This design was run with a modified .lib file in place of the original IHP SG13G2 PDK's. Gate delays, capacitances and power were changed (see the excerpt below), so these are not the results of the original IHP SG13G2. The PDK's .lef, .gds and wire RC files are unchanged.

**src/rtl/red_cord_cut_latch_pkg.sv**
```systemverilog
// rtl/red_cord_cut_latch_pkg.sv - shared types and defaults for the red cord cut latch
package red_cord_pkg;

    typedef enum logic [2:0] {
        SAFE     = 3'd0,
        HOLDOFF  = 3'd1,
        ARM_WAIT = 3'd2,
        RELEASE  = 3'd3,
        RUN      = 3'd4
    } rc_state_t;

    localparam int HOLDOFF_CYCLES_DEF = 1000;
    localparam int RELEASE_CYCLES_DEF = 50;
    localparam int CNT_W_DEF          = 16;
    localparam int TRIP_CNT_W         = 8;

    // Clear scene: comparator allows motion and nobody is in the cell.
    function automatic logic scene_clear(input logic motor_enable, input logic presence);
        return motor_enable & ~presence;
    endfunction

endpackage

```
**src/rtl/red_cord_cut_latch_if.sv**
```systemverilog
// rtl/red_cord_cut_latch_if.sv - veto inputs and power/brake outputs of the cut latch
interface red_cord_cut_latch_if;
    import red_cord_pkg::*;

    logic                  motor_enable_in;
    logic                  human_presence_sensor;
    logic                  rearm_req;
    logic                  power_enable;
    logic                  brake_engage;
    logic                  veto_latched;
    logic [TRIP_CNT_W-1:0] trip_count;

    modport master (
        output motor_enable_in, human_presence_sensor, rearm_req,
        input  power_enable, brake_engage, veto_latched, trip_count
    );

    modport slave (
        input  motor_enable_in, human_presence_sensor, rearm_req,
        output power_enable, brake_engage, veto_latched, trip_count
    );

endinterface

```
**src/rtl/red_cord_cut_latch_holdoff_timer.sv**
```systemverilog
// rtl/red_cord_cut_latch_holdoff_timer.sv - loadable down-counter shared by hold-off and release
module red_cord_holdoff_timer #(
    parameter int               CNT_W       = 16,
    parameter logic [CNT_W-1:0] RESET_VALUE = '0
) (
    input  logic             clk,
    input  logic             rst_n,
    input  logic [CNT_W-1:0] load_value,
    input  logic             load,
    input  logic             dec,
    output logic             at_one
);

    logic [CNT_W-1:0] count;

    // Load wins over decrement; the count parks at zero instead of wrapping.
    always_ff @(posedge clk) begin
        if (!rst_n) begin
            count <= RESET_VALUE;
        end else if (load) begin
            count <= load_value;
        end else if (dec && count != '0) begin
            count <= count - 1'b1;
        end
    end

    assign at_one = (count == CNT_W'(1));

endmodule

```
**src/rtl/red_cord_cut_latch.sv**
```systemverilog
// rtl/red_cord_cut_latch.sv - latches any veto into a power cut and sequences operator re-arm
module red_cord_cut_latch
    import red_cord_pkg::*;
#(
    parameter int HOLDOFF_CYCLES = HOLDOFF_CYCLES_DEF,
    parameter int RELEASE_CYCLES = RELEASE_CYCLES_DEF,
    parameter int CNT_W          = CNT_W_DEF
) (
    input  logic                 clk,
    input  logic                 rst_n,
    red_cord_cut_latch_if.slave  bus
);

    localparam longint CNT_MAX = (64'd1 << CNT_W) - 1;

    if (HOLDOFF_CYCLES < 1 || longint'(HOLDOFF_CYCLES) > CNT_MAX) begin : g_bad_holdoff
        $error("HOLDOFF_CYCLES out of range for CNT_W");
    end
    if (RELEASE_CYCLES < 1 || longint'(RELEASE_CYCLES) > CNT_MAX) begin : g_bad_release
        $error("RELEASE_CYCLES out of range for CNT_W");
    end

    localparam logic [CNT_W-1:0] HOLD_LD = CNT_W'(HOLDOFF_CYCLES);
    localparam logic [CNT_W-1:0] REL_LD  = CNT_W'(RELEASE_CYCLES);

    rc_state_t             state;
    logic                  rearm_q;
    logic                  power_q;
    logic                  brake_q;
    logic                  veto_q;
    logic [TRIP_CNT_W-1:0] trip_q;

    logic             clear;
    logic             rearm_edge;
    logic             trip;
    logic             load;
    logic             dec;
    logic [CNT_W-1:0] load_value;
    logic             at_one;

    // Presence only trips in RELEASE; once running, the comparator owns that call.
    always_comb begin
        clear      = scene_clear(bus.motor_enable_in, bus.human_presence_sensor);
        rearm_edge = bus.rearm_req & ~rearm_q;
        trip       = ((state == RELEASE) && !clear) ||
                     ((state == RUN) && !bus.motor_enable_in);
        load       = 1'b0;
        dec        = 1'b0;
        load_value = HOLD_LD;
        case (state)
            SAFE:     load = 1'b1;
            HOLDOFF:  if (clear) dec = 1'b1; else load = 1'b1;
            ARM_WAIT: begin
                if (!clear) begin
                    load = 1'b1;
                end else if (rearm_edge) begin
                    load       = 1'b1;
                    load_value = REL_LD;
                end
            end
            RELEASE:  if (trip) load = 1'b1; else dec = 1'b1;
            RUN:      if (trip) load = 1'b1;
            default:  load = 1'b1;
        endcase
    end

    red_cord_holdoff_timer #(
        .CNT_W       (CNT_W),
        .RESET_VALUE (HOLD_LD)
    ) u_timer (
        .clk        (clk),
        .rst_n      (rst_n),
        .load_value (load_value),
        .load       (load),
        .dec        (dec),
        .at_one     (at_one)
    );

    always_ff @(posedge clk) begin
        if (!rst_n) begin
            state   <= SAFE;
            rearm_q <= 1'b1;
            power_q <= 1'b0;
            brake_q <= 1'b1;
            veto_q  <= 1'b1;
            trip_q  <= '0;
        end else begin
            rearm_q <= bus.rearm_req;
            if (trip) begin
                state   <= SAFE;
                power_q <= 1'b0;
                brake_q <= 1'b1;
                veto_q  <= 1'b1;
                if (trip_q != '1) begin
                    trip_q <= trip_q + 1'b1;
                end
            end else begin
                case (state)
                    SAFE: begin
                        state   <= HOLDOFF;
                        power_q <= 1'b0;
                        brake_q <= 1'b1;
                        veto_q  <= 1'b1;
                    end
                    HOLDOFF: begin
                        if (clear && at_one) begin
                            state <= ARM_WAIT;
                        end
                    end
                    ARM_WAIT: begin
                        if (!clear) begin
                            state <= HOLDOFF;
                        end else if (rearm_edge) begin
                            state   <= RELEASE;
                            power_q <= 1'b1;
                        end
                    end
                    RELEASE: begin
                        if (at_one) begin
                            state   <= RUN;
                            brake_q <= 1'b0;
                            veto_q  <= 1'b0;
                        end
                    end
                    RUN: begin
                        state <= RUN;
                    end
                    default: begin
                        state   <= SAFE;
                        power_q <= 1'b0;
                        brake_q <= 1'b1;
                        veto_q  <= 1'b1;
                    end
                endcase
            end
        end
    end

    assign bus.power_enable = power_q;
    assign bus.brake_engage = brake_q;
    assign bus.veto_latched = veto_q;
    assign bus.trip_count   = trip_q;

endmodule

```
**src/flat_wrapper.sv**
```systemverilog
// flat-port wrapper written by rule: the top's interface ports become plain ports
module red_cord_cut_latch_flat import red_cord_pkg::*;
#(
    parameter int HOLDOFF_CYCLES = HOLDOFF_CYCLES_DEF,
    parameter int RELEASE_CYCLES = RELEASE_CYCLES_DEF,
    parameter int CNT_W          = CNT_W_DEF
)
  (clk, rst_n, bus_motor_enable_in, bus_human_presence_sensor, bus_rearm_req, bus_power_enable, bus_brake_engage, bus_veto_latched, bus_trip_count);
  red_cord_cut_latch_if bus_i ();
  input  logic clk;
  input  logic rst_n;
  input wire logic [$bits(bus_i.motor_enable_in)-1:0] bus_motor_enable_in;
  input wire logic [$bits(bus_i.human_presence_sensor)-1:0] bus_human_presence_sensor;
  input wire logic [$bits(bus_i.rearm_req)-1:0] bus_rearm_req;
  output wire logic [$bits(bus_i.power_enable)-1:0] bus_power_enable;
  output wire logic [$bits(bus_i.brake_engage)-1:0] bus_brake_engage;
  output wire logic [$bits(bus_i.veto_latched)-1:0] bus_veto_latched;
  output wire logic [$bits(bus_i.trip_count)-1:0] bus_trip_count;
  assign bus_i.motor_enable_in = bus_motor_enable_in;
  assign bus_i.human_presence_sensor = bus_human_presence_sensor;
  assign bus_i.rearm_req = bus_rearm_req;
  assign bus_power_enable = bus_i.power_enable;
  assign bus_brake_engage = bus_i.brake_engage;
  assign bus_veto_latched = bus_i.veto_latched;
  assign bus_trip_count = bus_i.trip_count;
  red_cord_cut_latch #(.HOLDOFF_CYCLES(HOLDOFF_CYCLES), .RELEASE_CYCLES(RELEASE_CYCLES), .CNT_W(CNT_W)) u_core (.clk(clk), .rst_n(rst_n), .bus(bus_i));
endmodule
```
**config.mk**
```make
export PLATFORM = ihp-sg13g2
export DESIGN_NAME = red_cord_cut_latch_flat
export DESIGN_NICKNAME = d
export VERILOG_FILES = /design/src/rtl/red_cord_cut_latch_pkg.sv /design/src/rtl/red_cord_cut_latch_if.sv /design/src/rtl/red_cord_cut_latch_holdoff_timer.sv /design/src/rtl/red_cord_cut_latch.sv /design/src/flat_wrapper.sv
export SDC_FILE = /design/constraint.sdc
export NUM_CORES = 1
export LEC_CHECK = 0
export BUFFER_PORTS_ARGS = -buffer_cell sg13g2_buf_2
export CAP_MARGIN = 20
export CORE_ASPECT_RATIO = 1.1
export CORE_MARGIN = 22
export CORE_UTILIZATION = 55
export CTS_CLUSTER_DIAMETER = 100
export DETAILED_ROUTE_END_ITERATION = 6
export GPL_TIMING_DRIVEN = 1
export HOLD_SLACK_MARGIN = 0.1
export LIB_FILES = /design/modified/sg13g2_stdcell_typ_1p20V_25C.lib
export PLACE_DENSITY_LB_ADDON = 0.2
export SKIP_LAST_GASP = 1
export SLEW_MARGIN = 10
export SYNTH_ARGS = -nofsm -noshare
export SYNTH_HDL_FRONTEND = slang
export SYNTH_SLANG_ARGS = --single-unit
```
**constraint.sdc**
```tcl
create_clock -name clk -period 1.37 [get_ports clk]
set_input_delay 0.2055 -clock clk [delete_from_list [all_inputs] [get_ports clk]]
set_output_delay 0.2055 -clock clk [all_outputs]
set_load 0.01 [all_outputs]
```
**ihp-sg13g2_excerpts/config.mk**
```make
# Excerpt of ihp-sg13g2/config.mk
# A value set with ?= is a default, which the design's own settings replace.
export DONT_USE_CELLS += \
sg13g2_lgcp_1 \
sg13g2_sighold \
sg13g2_slgcp_1 \
sg13g2_dfrbp_2
export IO_PLACER_V ?= Metal2
export IO_PLACER_H ?= Metal3
export CORE_MARGIN ?= 17.5
export PLACE_DENSITY ?= 0.65
export MIN_ROUTING_LAYER    ?= Metal2
export MAX_ROUTING_LAYER    ?= Metal5
```
**ihp-sg13g2_excerpts/tech.lef**
```lef
# Excerpt of ihp-sg13g2/lef/sg13g2_tech.lef
LAYER Metal1
  TYPE ROUTING ;
  DIRECTION HORIZONTAL ;
  PITCH 0.42 ;
  WIDTH 0.16 ;
END Metal1
LAYER Metal2
  TYPE ROUTING ;
  DIRECTION VERTICAL ;
  PITCH 0.48 ;
  WIDTH 0.20 ;
END Metal2
LAYER Metal3
  TYPE ROUTING ;
  DIRECTION HORIZONTAL ;
  PITCH 0.42 ;
  WIDTH 0.20 ;
END Metal3
LAYER Metal4
  TYPE ROUTING ;
  DIRECTION VERTICAL ;
  PITCH 0.48 ;
  WIDTH 0.20 ;
END Metal4
LAYER Metal5
  TYPE ROUTING ;
  DIRECTION HORIZONTAL ;
  PITCH 0.42 ;
  WIDTH 0.20 ;
END Metal5
# Excerpt of ihp-sg13g2/lef/sg13g2_stdcell.lef
SITE CoreSite
  CLASS CORE ;
  SIZE 0.48 BY 3.78 ;
END CoreSite
```
**ihp-sg13g2_excerpts/setRC.tcl**
```tcl
# Excerpt of ihp-sg13g2/setRC.tcl
# Resistance in kohm and capacitance in pF, per um of wire. Final timing uses extracted values instead.
set_layer_rc -layer Metal2 -resistance 2.53519E-03 -capacitance 1.69121E-04
set_layer_rc -layer Metal3 -resistance 1.54329E-03 -capacitance 1.82832E-04
set_layer_rc -layer Metal4 -resistance 6.31424E-04 -capacitance 1.66454E-04
set_layer_rc -layer Metal5 -resistance 6.84051E-04 -capacitance 8.57431E-05
set_wire_rc -signal -resistance 2.07259E-03 -capacitance 1.73072E-04
set_wire_rc -clock -resistance 2.48603E-03 -capacitance 1.44812E-04
```
**ihp-sg13g2_excerpts/modified/cells.lib**
```liberty
/* modified .lib (not the original values) */
/* Excerpt of the modified library that the flow read. It holds, for a selection of cell families,
   the type with the most total area after synthesis of run 1. Some cells of the worst setup path
   after layout of run 1 are included. Delay tables are given for some arcs of that path, cut to the
   rows and columns near its slews and loads. The other tables are samples, cut to their first index
   points. Other cells, attributes and tables are omitted. */
/* /design/modified/sg13g2_stdcell_typ_1p20V_25C.lib (modified) */
library (sg13g2_stdcell_typ_1p20V_25C) {
  delay_model : table_lookup;
  capacitive_load_unit (1,pf);
  leakage_power_unit : "1pW";
  time_unit : "1ns";
  voltage_unit : "1V";
  nom_voltage : 1.2;
  power_lut_template (POWER_7x7ds1) {
    variable_1 : input_transition_time;
    variable_2 : total_output_net_capacitance;
  }
  lu_table_template (TIMING_DELAY_7x7ds1) {
    variable_1 : input_net_transition;
    variable_2 : total_output_net_capacitance;
  }
  power_lut_template (passive_POWER_7x1ds1) {
    variable_1 : input_transition_time;
  }
  cell (sg13g2_a21oi_1) {
    area : 9.072;
    cell_leakage_power : 62.9624;
    pin (Y) {
      direction : "output";
      function : "!((A1*A2)+B1)";
      timing () {
        related_pin : "A1";
        timing_sense : negative_unate;
        timing_type : combinational;
        cell_rise (TIMING_DELAY_7x7ds1) {
          index_1 ("0.0186, 0.0966");
          index_2 ("0.001, 0.0234, 0.039");
          values ( \
            "0.0309607, 0.117944, 0.177366", \
            "0.0479475, 0.139367, 0.199069" \
          );
        }
      }
    }
    pin (A1) {
      direction : "input";
      capacitance : 0.0036167;
    }
    pin (A2) {
      direction : "input";
      capacitance : 0.00365939;
    }
    pin (B1) {
      direction : "input";
      capacitance : 0.00345395;
    }
  }
  cell (sg13g2_and2_1) {
    area : 9.072;
    cell_leakage_power : 86.6943;
    pin (X) {
      direction : "output";
      function : "(A*B)";
    }
    pin (A) {
      direction : "input";
      capacitance : 0.00251713;
    }
    pin (B) {
      direction : "input";
      capacitance : 0.00251076;
    }
  }
  cell (sg13g2_and3_1) {
    area : 12.7008;
    pin (X) {
      direction : "output";
      function : "(A*B*C)";
      timing () {
        related_pin : "B";
        timing_sense : positive_unate;
        timing_type : combinational;
        cell_rise (TIMING_DELAY_7x7ds1) {
          index_1 ("0.0186, 0.0966, 0.174");
          index_2 ("0.0234, 0.039");
          values ( \
            "0.1222, 0.153074", \
            "0.144178, 0.175078", \
            "0.161286, 0.192255" \
          );
        }
      }
      timing () {
        related_pin : "C";
        timing_sense : positive_unate;
        timing_type : combinational;
        cell_fall (TIMING_DELAY_7x7ds1) {
          index_1 ("0.0186, 0.0966");
          index_2 ("0.001, 0.0234, 0.039");
          values ( \
            "0.0483874, 0.0894656, 0.114217", \
            "0.0753186, 0.1169, 0.141747" \
          );
        }
      }
    }
    pin (A) {
      direction : "input";
      capacitance : 0.00251036;
    }
    pin (B) {
      direction : "input";
      capacitance : 0.00248927;
    }
    pin (C) {
      direction : "input";
      capacitance : 0.00249726;
    }
  }
  cell (sg13g2_buf_4) {
    area : 14.5152;
    cell_leakage_power : 232.774;
    pin (X) {
      direction : "output";
      function : "A";
      timing () {
        related_pin : "A";
        timing_sense : positive_unate;
        timing_type : combinational;
        cell_rise (TIMING_DELAY_7x7ds1) {
          index_1 ("0.0186, 0.0966");
          index_2 ("0.001, 0.0936, 0.156");
          values ( \
            "0.0481866, 0.099601, 0.129536", \
            "0.0765422, 0.128761, 0.15854" \
          );
        }
      }
    }
    pin (A) {
      direction : "input";
      capacitance : 0.00340598;
    }
  }
  cell (sg13g2_dfrbpq_1) {
    area : 48.9888;
    cell_leakage_power : 459.464;
    pin (Q) {
      direction : "output";
      function : "IQ";
      timing () {
        related_pin : "CLK";
        timing_sense : non_unate;
        timing_type : rising_edge;
        cell_rise (TIMING_DELAY_7x7ds1) {
          index_1 ("0.0186, 0.0966, 0.174");
          index_2 ("0.0234, 0.039");
          values ( \
            "0.212694, 0.254277", \
            "0.249314, 0.291009", \
            "0.27384, 0.315524" \
          );
        }
      }
    }
    pin (CLK) {
      direction : "input";
      capacitance : 0.0034344;
      internal_power () {
        rise_power (passive_POWER_7x1ds1) {
          index_1 ("0.0186, 0.0966, 0.174");
          values ( \
            "0.00651761, 0.00628969, 0.00630527" \
          );
        }
      }
    }
    pin (D) {
      direction : "input";
      capacitance : 0.00176033;
    }
    pin (RESET_B) {
      direction : "input";
      capacitance : 0.00630746;
    }
    ff (IQ,IQN) {
      clear : "RESET_B'";
      clocked_on : "CLK";
      next_state : "D";
    }
  }
  cell (sg13g2_inv_1) {
    area : 5.4432;
    cell_leakage_power : 47.8824;
    pin (Y) {
      direction : "output";
      function : "!(A)";
      timing () {
        related_pin : "A";
        timing_sense : negative_unate;
        timing_type : combinational;
        cell_rise (TIMING_DELAY_7x7ds1) {
          index_1 ("0.0186, 0.0966");
          index_2 ("0.001, 0.0234, 0.039");
          values ( \
            "0.01748, 0.0721624, 0.108916", \
            "0.0338584, 0.108272, 0.146491" \
          );
        }
      }
    }
    pin (A) {
      direction : "input";
      capacitance : 0.0031542;
    }
  }
  cell (sg13g2_mux2_1) {
    area : 18.144;
    cell_leakage_power : 261.119;
    pin (X) {
      direction : "output";
      function : "(!S*A0)+(S*A1)";
      timing () {
        related_pin : "A0";
        timing_sense : positive_unate;
        timing_type : combinational;
        cell_rise (TIMING_DELAY_7x7ds1) {
          index_1 ("0.0186, 0.0966, 0.174");
          index_2 ("0.001, 0.0234, 0.039");
          values ( \
            "0.0513233, 0.0972002, 0.126037", \
            "0.0743939, 0.120487, 0.149386", \
            "0.0900933, 0.136767, 0.165759" \
          );
        }
      }
    }
    pin (A0) {
      direction : "input";
      capacitance : 0.00244688;
    }
    pin (A1) {
      direction : "input";
      capacitance : 0.00253846;
    }
    pin (S) {
      direction : "input";
      capacitance : 0.00444427;
    }
  }
  cell (sg13g2_nand3_1) {
    area : 9.072;
    cell_leakage_power : 72.3634;
    pin (Y) {
      direction : "output";
      function : "!(A*B*C)";
      internal_power () {
        related_pin : "C";
        rise_power (POWER_7x7ds1) {
          index_1 ("0.0186, 0.0966");
          index_2 ("0.001, 0.0234, 0.039");
          values ( \
            "0.00207225, 0.00208275, 0.00204785", \
            "0.00188518, 0.00198874, 0.00198363" \
          );
        }
      }
    }
    pin (A) {
      direction : "input";
      capacitance : 0.00339813;
    }
    pin (B) {
      direction : "input";
      capacitance : 0.0035512;
    }
    pin (C) {
      direction : "input";
      capacitance : 0.00351542;
    }
  }
  cell (sg13g2_nand4_1) {
    area : 10.8864;
    pin (Y) {
      direction : "output";
      function : "!(A*B*C*D)";
      timing () {
        related_pin : "D";
        timing_sense : negative_unate;
        timing_type : combinational;
        cell_fall (TIMING_DELAY_7x7ds1) {
          index_1 ("0.0186, 0.0966, 0.174");
          index_2 ("0.0234, 0.039, 0.0648");
          values ( \
            "0.164361, 0.241567, 0.36888", \
            "0.182691, 0.260124, 0.387952", \
            "0.197465, 0.275237, 0.403046" \
          );
        }
      }
    }
    pin (A) {
      direction : "input";
      capacitance : 0.00338782;
    }
    pin (B) {
      direction : "input";
      capacitance : 0.0035522;
    }
    pin (C) {
      direction : "input";
      capacitance : 0.0035743;
    }
    pin (D) {
      direction : "input";
      capacitance : 0.00353922;
    }
  }
  cell (sg13g2_nor2_1) {
    area : 7.2576;
    cell_leakage_power : 83.7527;
    pin (Y) {
      direction : "output";
      function : "!(A+B)";
      internal_power () {
        related_pin : "B";
        rise_power (POWER_7x7ds1) {
          index_1 ("0.0186, 0.0966");
          index_2 ("0.001, 0.0234, 0.039");
          values ( \
            "0.00191086, 0.00226826, 0.00227041", \
            "0.0018395, 0.00205158, 0.00208197" \
          );
        }
      }
    }
    pin (A) {
      direction : "input";
      capacitance : 0.00249336;
    }
    pin (B) {
      direction : "input";
      capacitance : 0.00239363;
    }
  }
  cell (sg13g2_nor2b_1) {
    area : 9.072;
    pin (Y) {
      direction : "output";
      function : "!(A+!B_N)";
      timing () {
        related_pin : "B_N";
        timing_sense : positive_unate;
        timing_type : combinational;
        cell_rise (TIMING_DELAY_7x7ds1) {
          index_1 ("0.0186, 0.0966, 0.174");
          index_2 ("0.001, 0.0234, 0.039");
          values ( \
            "0.0510423, 0.144271, 0.208026", \
            "0.0748546, 0.168259, 0.23221", \
            "0.0901622, 0.183695, 0.247622" \
          );
        }
      }
    }
    pin (A) {
      direction : "input";
      capacitance : 0.00239725;
    }
    pin (B_N) {
      direction : "input";
      capacitance : 0.00185806;
    }
  }
  cell (sg13g2_o21ai_1) {
    area : 9.072;
    cell_leakage_power : 86.1152;
    pin (Y) {
      direction : "output";
      function : "!((A1+A2)*B1)";
      timing () {
        related_pin : "A1";
        timing_sense : negative_unate;
        timing_type : combinational;
        cell_rise (TIMING_DELAY_7x7ds1) {
          index_1 ("0.0186, 0.0966, 0.174");
          index_2 ("0.001, 0.0234, 0.039");
          values ( \
            "0.0414417, 0.138649, 0.20521", \
            "0.0591159, 0.15874, 0.225477", \
            "0.0706081, 0.175934, 0.242915" \
          );
        }
      }
    }
    pin (A1) {
      direction : "input";
      capacitance : 0.00320297;
    }
    pin (A2) {
      direction : "input";
      capacitance : 0.00317357;
    }
    pin (B1) {
      direction : "input";
      capacitance : 0.00304915;
    }
  }
  cell (sg13g2_or3_1) {
    area : 12.7008;
    cell_leakage_power : 85.3461;
    pin (X) {
      direction : "output";
      function : "(A+B+C)";
      timing () {
        related_pin : "C";
        timing_sense : positive_unate;
        timing_type : combinational;
        cell_fall (TIMING_DELAY_7x7ds1) {
          index_1 ("0.174, 0.3294, 0.6408");
          index_2 ("0.001, 0.0234");
          values ( \
            "0.128205, 0.188014", \
            "0.155521, 0.217042", \
            "0.193321, 0.259821" \
          );
        }
      }
    }
    pin (A) {
      direction : "input";
      capacitance : 0.00295742;
    }
    pin (B) {
      direction : "input";
      capacitance : 0.0028815;
    }
    pin (C) {
      direction : "input";
      capacitance : 0.00273951;
    }
  }
  cell (sg13g2_tiehi) {
    area : 7.2576;
    cell_leakage_power : 32.517;
    pin (L_HI) {
      direction : "output";
      function : "1";
    }
  }
  cell (sg13g2_xnor2_1) {
    area : 14.5152;
    cell_leakage_power : 190.872;
    pin (Y) {
      direction : "output";
      function : "!(A^B)";
      timing () {
        related_pin : "A";
        timing_sense : non_unate;
        timing_type : combinational;
        cell_rise (TIMING_DELAY_7x7ds1) {
          index_1 ("0.0186, 0.0966");
          index_2 ("0.001, 0.0234, 0.039");
          values ( \
            "0.0489565, 0.167773, 0.248712", \
            "0.073744, 0.196725, 0.277991" \
          );
        }
      }
    }
    pin (A) {
      direction : "input";
      capacitance : 0.00573423;
    }
    pin (B) {
      direction : "input";
      capacitance : 0.00519008;
    }
  }
}
```
# results with the modified .lib
After elaboration in Yosys (flattened, before gate mapping)
Index checks and enable logic that the tools add are counted.
- add/subtract/negate cells: 2
- equality and inequality tests: 11
- multiplexer cells: 23
- bitwise logic cells: 7
- reduce and logical (&&, ||, !) cells: 18
- operators with widths (cell ; number):
    16-bit two-way mux ; 4
    16-bit by 1-bit == test with 1-bit output (second input constant) ; 1
    16-bit nonzero test ; 1
    16-bit by 1-bit subtractor with 16-bit output (second input constant) ; 1
    3-bit one-hot mux with 5 select lines ; 1
    3-bit two-way mux ; 4
    10-bit two-way mux ; 1
    1-bit two-way mux ; 9
    8-bit by 1-bit adder with 8-bit output (second input constant) ; 1
    2-bit by 1-bit != test with 1-bit output (second input constant) ; 4
    8-bit != test (second input constant) ; 1
    3-bit by 2-bit == test with 1-bit output (second input constant) ; 2
    1-bit one-hot mux with 2 select lines ; 3
    3-bit AND reduction ; 2
    3-bit OR reduction ; 2
    1-bit inverter ; 5
    1-bit logical AND ; 4
    2-bit AND reduction ; 2
    2-bit OR reduction ; 2
    3-bit by 1-bit == test with 1-bit output (second input constant) ; 1
    3-bit == test (second input constant) ; 1
    3-bit zero test ; 1
    3-bit != test (second input constant) ; 1
    1-bit one-hot mux with 3 select lines ; 1
    other kinds (4) ; 6
- bits in registers: 30
- bits of input ports: 5
- output and inout bits: 11
- word-level logic and storage cells: 67

Logic depth before layout (Yosys ltp)
Gate-level depths: netlist of run 1.
- depth after elaboration: 10
- gate-level depth with buffers: 6

Cells and area by module
A second synthesis of run 1 with hierarchy kept.
- cell total of the unflattened synthesis: 236
- area total of the unflattened synthesis: 3527.1 µm²
- by module, submodules not included (module ; times used ; cells an instance ; area an instance (µm²)):
    red_cord_holdoff_timer ; 1 ; 132 ; 1948.6
    red_cord_cut_latch ; 1 ; 104 ; 1578.5

Worst setup path after synthesis of run 1
Ideal clock, no wire load.
- kind: register -> register
- start: reg u_core.u_timer.count[0]
- end: reg u_core.u_timer.count[15]
- arrival: 813 ps
- required time: 1259 ps
- path slack: 446 ps
- stages on the path, launching flop included: 7
- cell sequence: dfrbpq_1 nor4_2 and3_1 buf_8 nand4_1 or3_1 and3_1
- word-level cells in the longest chain between the ends: 3
- ends and longest elaborated chain (element ; line ; text):
    from (decl) ; red_cord_cut_latch_holdoff_timer.sv:14 ; logic [CNT_W-1:0] count;
    from (signal assigned) ; red_cord_cut_latch_holdoff_timer.sv:21 ; count <= load_value;
    from (signal assigned) ; red_cord_cut_latch_holdoff_timer.sv:23 ; count <= count - 1'b1;
    16-bit by 1-bit subtractor with 16-bit output or 16-bit nonzero test (tied branches) ; red_cord_cut_latch_holdoff_timer.sv:23, red_cord_cut_latch_holdoff_timer.sv:22 ;
    16-bit two-way mux or 1-bit logical AND (tied branches) ; red_cord_cut_latch_holdoff_timer.sv:22 ; end else if (dec && count != '0) begin
    16-bit two-way mux or 2-bit nonzero test (tied branches) ; n/a ;
Parallel ways exist; a longest one is shown, timed or not. The select of a mux whose other input is x is not followed.
A chain may end at the register's enable or synchronous reset.

Final worst setup path of run 1
- start: reg u_core.state[0]
- end: reg u_core.u_timer.count[15]
- word-level cells in the longest chain between the ends: 7
- ends and longest elaborated chain (element ; line ; text):
    from (decl) ; red_cord_cut_latch.sv:26 ; rc_state_t state;
    from (signal assigned) ; red_cord_cut_latch.sv:81 ; state <= SAFE;
    from (signal assigned) ; red_cord_cut_latch.sv:90 ; state <= SAFE;
    from (signal assigned) ; red_cord_cut_latch.sv:100 ; state <= HOLDOFF;
    3-bit by 2-bit == test with 1-bit output or 3-bit == test (tied branches) ; red_cord_cut_latch.sv:45, red_cord_cut_latch.sv:50, red_cord_cut_latch.sv:46 ;
    1-bit logical AND (on tied branches) ; red_cord_cut_latch.sv:45, red_cord_cut_latch.sv:46 ;
    1-bit logical OR ; red_cord_cut_latch.sv:45 ; trip = ((state == RELEASE) && !clear) ||
    1-bit two-way mux ; red_cord_cut_latch.sv:61 ; RELEASE: if (trip) load = 1'b1; else dec = 1'b1;
    1-bit one-hot mux with 2 select lines ; red_cord_cut_latch.sv:50 ; case (state)
    1-bit logical AND ; red_cord_cut_latch_holdoff_timer.sv:22 ;
    2-bit nonzero test (no source line) ; n/a ;
Parallel ways exist; a longest one is shown, timed or not.

Cells and area after synthesis of run 1, for the excerpt's cell types
- instances and area (library cell ; number ; area (µm²)):
    dfrbpq_1 ; 30 ; 1469.7
    nand3_1 ; 17 ; 154.2
    nor2_1 ; 19 ; 137.9
    a21oi_1 ; 15 ; 136.1
    o21ai_1 ; 11 ; 99.8
    nand4_1 ; 9 ; 98.0
    inv_1 ; 13 ; 70.8
    and2_1 ; 7 ; 63.5
    and3_1 ; 5 ; 63.5
    nor2b_1 ; 5 ; 45.4
    xnor2_1 ; 3 ; 43.5
    or3_1 ; 3 ; 38.1
    mux2_1 ; 2 ; 36.3
    buf_4 ; 2 ; 29.0
    tiehi ; 1 ; 7.3
    other types (15) ; 50 ; 529.8
    all cells ; 192 ; 3022.8

Worst setup path after layout of run 1, arc by arc
With extracted wires. A load is pins plus wire; the timer also models wire resistance, so a delay can differ from the table's value at that load.
- kind: register -> register
- clock arrival at the launching flip-flop: 0.1393 ns
- arc by arc (library cell ; timing arc ; transitions ; input wire delay (ns) ; input transition (ns) ; load capacitance (pF) ; arc delay (ns) ; output arrival (ns)):
    dfrbpq_1 ; CLK->Q ; rise->rise ; 0.0000 ; 0.0243 ; 0.0268 ; 0.2241 ; 0.3634
    nor2b_1 ; B_N->Y ; rise->rise ; 0.0003 ; 0.1098 ; 0.0122 ; 0.1243 ; 0.4880
    and3_1 ; B->X ; rise->rise ; 0.0001 ; 0.0877 ; 0.0308 ; 0.1561 ; 0.6441
    nand4_1 ; D->Y ; rise->fall ; 0.0003 ; 0.0948 ; 0.0304 ; 0.2169 ; 0.8614
    or3_1 ; C->X ; fall->fall ; 0.0002 ; 0.2284 ; 0.0083 ; 0.1575 ; 1.0191
    and3_1 ; C->X ; fall->fall ; 0.0001 ; 0.0409 ; 0.0037 ; 0.0611 ; 1.0803
- arrival: 1.0803 ns
- required time: 1.4039 ns
- path slack: 0.3236 ns

# results with the modified .lib
==> impl_metrics.yaml, run 1 <==
layout:
  drive_gt1_share_pct: 11.9
  stdcell_area_mm2: 0.00348
  fillCellCount: 289
  n_antenna_cell: 0
  area_growth_pct: 15.0
  fin_util_pct: 65.2
  nNetsFinal: 249
  layout.cells.non_filler: 244
logic_synthesis:
  ys_seq_elements: 30
  ys.warnings.count: 1
  ys_seq_area_share_pct: 48.6
  yosysUniqueCellTypes: 30
  syn_area_mm2: 0.00302
  avgSynthCellArea_um2: 15.7
  syn_inst: 192
  ys.flop_type: "dfrbpq_1"
worst_setup_path:
  critPathArrivalTime_ps: 1080
  cp-start-kind: "flip-flop"
  endpoint_kind: "flip-flop"
  rrSetupSlack_ps: 320
  worstReg2RegStart: "u_core.state[0]"
  crit_type: "flip-flop to flip-flop"
  critPathCapture: "u_core.u_timer.count[15]"
  reg2reg_to: "u_core.u_timer.count[15]"
  startpoint: "u_core.state[0]"
  cp_max_fo: 7
  r2r_cells: 5
  worstPathRequired_ps: 1400
place:
  portBuffers: 15
  dp_cells: 233
  dp_hpwl_um: 3610
  gp_congestion: 0.495
  post_dp_cell_area_mm2: 0.00332
clock_network:
  numCtsBuffers: 9
  cts_hold_buf: 0
  cts.sink_count: 30
  clk_pin_slew_worst_paths_ps: 30
  insertion_delay_ps: 140
  cts-root-buf: "buf_4"
  cts_setup_buffers: 0
  clockBufferDepth: 2
  htreeDepth: 3
  cts_resized: 0
  cts_tree: "built"
power:
  power.leakage_nw: 81.5
  powerDensity_mw_per_mm2: 360
  switching_share_pct: 20.9
  combPwrFrac_pct: 4.1
  intPower_mw: 0.989
  p_seq_share_pct: 55.3
  pwr-share-clk_pct: 40.6
  switching_power_mw: 0.261
  peakVddDrop_uv: 6940
run:
  cap_violations: 0
drt:
  drtPass1Iterations: 4
  drc: 0
  vias: 1414
  via_per_inst: 5.80
  postRouteAntennaNets: 0
  finalWirelength_um: 4690
  drtIter0Drc: 61
  wl_per_cell_um: 19.2
floorplan:
  start_util_pct: 56.7
  ios: 16
  die_h_um: 122
  dieArea_mm2: 0.0140
  fp-row-count: 20
  tap_cells: 0
  die-width_um: 115
  coreArea_mm2: 0.00533
timing:
  clock_skew_ps: 2.52
  setup_viol: 0
  slew-limit-headroom_pct: 90.9
  tns_ps: 0
  slew_viol_final: 0
  hold_viol: 0
  finalCriticalPeriod_ps: 1050
  fmax_ghz: 0.956
  drv_fanout: 0
  tightest_slew_ps: 228
  fin_crit_sh_pct: 76.4
  rsz0062_at_grt: "false"
worst_hold_path:
  hp-class: "input port to flip-flop"
outcome:
  outcome: "completed"
grt:
  grt_pass1_wl_um: 8060
  grt_overflow: 0
  grt_pass1_vias: 1434
  grt_max_degree: 9
  track_usage_pct: 5.47
  antenna_found_initial: 0
sequential cells by signal, indices dropped and copies added (netlist names):
name                     flops
u_core.rearm_q               1
u_core.bus.brake_engage      1
u_core.state                 3
u_core.u_timer.count        16
u_core.bus.power_enable      1
u_core.bus.trip_count        8
cells in the final DEF, fill, tap and decap left out, types with 7 or more instances in the layout:
| cell type | synthesis | final |
|---|---|---|
| a21oi_1 | 15 | 15 |
| dfrbpq_1 | 30 | 30 |
| nand3_1 | 17 | 17 |
| inv_1 | 13 | 13 |
| o21ai_1 | 11 | 11 |
| nand2b_1 | 7 | 7 |
| nand2_1 | 13 | 13 |
| buf_2 | 0 | 15 |
| tiehi | 1 | 30 |
| and2_1 | 7 | 7 |
| buf_4 | 2 | 11 |
| nor2_1 | 19 | 19 |
| nand4_1 | 9 | 9 |
area by class of cell:
type                    count  area, um^2  area share [%]
clock buffers              11         160            4.59
inverters                  13        70.8            2.04
multi-input cells         143        1410            40.5
flip-flops and latches     30        1470            42.3
tie cells                  30         218            6.26
repair buffers             17         151            4.33
worst max-delay path, cell delays in order, from the launching register on:
cell      delay [ps]
dfrbpq_1         220
nor2b_1          120
and3_1           160
nand4_1          220
or3_1            160
and3_1            60
synth_stat cells (7+ instances only):
master,number,area [um^2]
a21oi_1,15,136
nand2b_1,7,63.5
nand2_1,13,94.3
inv_1,13,70.8
nand3_1,17,154
nand4_1,9,98.0
dfrbpq_1,30,1470
nor2_1,19,138
and2_1,7,63.5
o21ai_1,11,99.8
layer usage:
layer / track usage (%) / vias to the layer above / routed length (um)
Metal3: 8.52 / 31 / 1990
Metal4: 0.0711 / 0 / 141
Metal2: 14.0 / 609 / 2560
Metal1: - / 774 / -
Metal5: 0 / - / 0
power groups by stage:
stage	sequential, mW	clock (mW)	combinational (mW)
after CTS	0.691	0.526	0.0505
final	0.691	0.507	0.0516
after global placement	0.696	0	0.0497
after global routing	0.691	0.573	0.0590
after floorplan	0.695	0	0.0393
after detailed placement	0.696	0	0.0502
cells by family after synthesis:
family	count (synthesis)	share of synthesized area, %
and+or+nand+nor	104	32.5
AOI/OAI and AO/OA	31	9.96
DFF	30	48.6
buffers and inverters	18	4.56
xor gates and xnor gates	6	2.88
muxes	2	1.20
other	1	0.240
how the worst min path moves through the flow:
stage	from	to	slack (ps)	cells after the start
5_1_grt	bus_rearm_req	u_core.rearm_q	170	2
2_1_floorplan	u_core.u_timer.count[15]	u_core.u_timer.count[15]	230	1
6_report	bus_rearm_req	u_core.rearm_q	180	2
3_5_place_dp	u_core.u_timer.count[15]	u_core.u_timer.count[15]	250	1
3_3_place_gp	u_core.u_timer.count[15]	u_core.u_timer.count[15]	240	1
4_1_cts	bus_rearm_req	u_core.rearm_q	180	2
stage by stage:
stage | hold WS (ps) | power [mW] | setup WS, ps
CTS | 176 | 1.27 | 327
finish | 181 | 1.25 | 324
detailed placement | 250 | 0.746 | 305
global route | 169 | 1.32 | 219
floorplan | 229 | 0.734 | 446
global placement | 243 | 0.746 | 347
Power figures use the tool's default switching activity.
==> run 2: changes to the inputs <==
Clock period 1.37 ns to 1.1 ns, I/O delays scaled along.
# results with the modified .lib
==> impl_metrics.yaml, run 2 (synthesis gave the netlist of run 1 again) <==
outcome:
  outcome: "completed"
timing:
  hold_viol: 0
  finalCriticalPeriod_ps: 1010
  tightest_slew_ps: 180
  rsz0062_at_grt: "false"
  tns_ps: 0
  slew-limit-headroom_pct: 92.8
  clock_skew_ps: 4.02
  slew_viol_final: 0
  fmax_ghz: 0.994
  drv_fanout: 0
  setup_viol: 0
  fin_crit_sh_pct: 91.5
floorplan:
  ios: 16
  dieArea_mm2: 0.0140
  start_util_pct: 56.7
  coreArea_mm2: 0.00533
  fp-row-count: 20
  die_h_um: 122
  tap_cells: 0
  die-width_um: 115
worst_setup_path:
  endpoint_kind: "flip-flop"
  crit_type: "flip-flop to flip-flop"
  cp_max_fo: 4
  worstPathRequired_ps: 1110
  critPathArrivalTime_ps: 1010
  cp-start-kind: "flip-flop"
drt:
  drtPass1Iterations: 4
  postRouteAntennaNets: 0
  drtIter0Drc: 69
  wl_per_cell_um: 19.4
  vias: 1417
  drc: 0
  finalWirelength_um: 4840
  via_per_inst: 5.69
grt:
  grt_max_degree: 9
  antenna_found_initial: 0
  track_usage_pct: 5.43
  grt_pass1_wl_um: 8010
  grt_overflow: 0
  grt_pass1_vias: 1454
clock_network:
  clockBufferDepth: 2
  clk_pin_slew_worst_paths_ps: 30
  insertion_delay_ps: 140
  cts-root-buf: "buf_4"
  cts.sink_count: 30
  cts_resized: 0
  cts_hold_buf: 0
  htreeDepth: 3
  numCtsBuffers: 9
  cts_tree: "built"
  cts_setup_buffers: 0
power:
  combPwrFrac_pct: 4.3
  peakVddDrop_uv: 5990
  switching_share_pct: 20.8
  powerDensity_mw_per_mm2: 443
  power.leakage_nw: 79.7
  finalPower_mw: 1.56
  intPower_mw: 1.23
  p_seq_share_pct: 55.3
  switching_power_mw: 0.323
  pwr-share-clk_pct: 40.4
layout:
  n_antenna_cell: 0
  final_cell_mix: "dfrbpq_1, tiehi, nor2_1"
  area_growth_pct: 16.2
  fillCellCount: 289
  drive_gt1_share_pct: 11.6
  nNetsFinal: 254
  regMostFlops: "u_core.u_timer.count"
  largest_reg_flops: 16
place:
  portBuffers: 15
  gp_congestion: 0.497
  dp_hpwl_um: 3720
run:
  cap_violations: 0
worst_hold_path:
  hp-class: "input port to flip-flop"
==> run 2: cell count changes in the layout (fill, tap and decap cells not counted), sizes merged <==
cell / before / now
buf: 28 / 33
==> run 2: worst paths after layout <==
kind | start | to | slack (ps) | cells after the start
setup / recovery | u_core.u_timer.count[8] | u_core.state[1] | 90 | 5
setup reg to reg | u_core.u_timer.count[8] | u_core.state[1] | 90 | 5
hold reg to reg | u_core.u_timer.count[7] | u_core.u_timer.count[7] | 250 | 2
hold / removal | bus_rearm_req | u_core.rearm_q | 140 | 2
==> run 2: cell type report <==
class / count / area, um^2 / area share (%)
multi-input cells: 143 / 1410 / 40.1
tie cells: 30 / 218 / 6.20
flip-flops and latches: 30 / 1470 / 41.8
inverters: 13 / 70.8 / 2.01
repair buffers: 22 / 187 / 5.32
clock buffers: 11 / 160 / 4.55
==> run 2: through the flow <==
| stage | instance area [um^2] | cells | setup slack, ps | hold slack, ps | util [%] |
|---|---|---|---|---|---|
| after floorplan | 3230 | 221 | 176 | 229 | - |
| after global placement | 3350 | 238 | 126 | 241 | 62.9 |
| after detailed placement | 3350 | 238 | 90.9 | 251 | 62.9 |
| after CTS | 3510 | 249 | 76.4 | 134 | 65.9 |
| after global routing | 3510 | 249 | 38.2 | 128 | 65.9 |
| final | 3510 | 249 | 93.9 | 143 | 65.9 |
==> run 2: power by group through the flow <==
stage | registers [mW] | clock network (mW) | logic (mW)
floorplan | 0.865 | 0 | 0.0489
global placement | 0.866 | 0 | 0.0638
detailed placement | 0.866 | 0 | 0.0646
CTS | 0.860 | 0.652 | 0.0647
global route | 0.860 | 0.708 | 0.0745
finish | 0.860 | 0.629 | 0.0664
==> run 2: routing by layer <==
metal	share of wire, %	track usage (%)	vias to the layer above	wire length [um]
Metal5	0	0	-	0
Metal4	1.4	0.0355	0	68
Metal3	41	8.34	14	2000
Metal2	57	14.1	626	2770
Metal1	-	-	777	-
==> run 2: critical path, stage by stage, from the launching register on <==
cell      delay, ps
dfrbpq_1        200
nor4_1          170
nand3_1         110
or4_1           210
xnor2_1         100
nor4_1           90
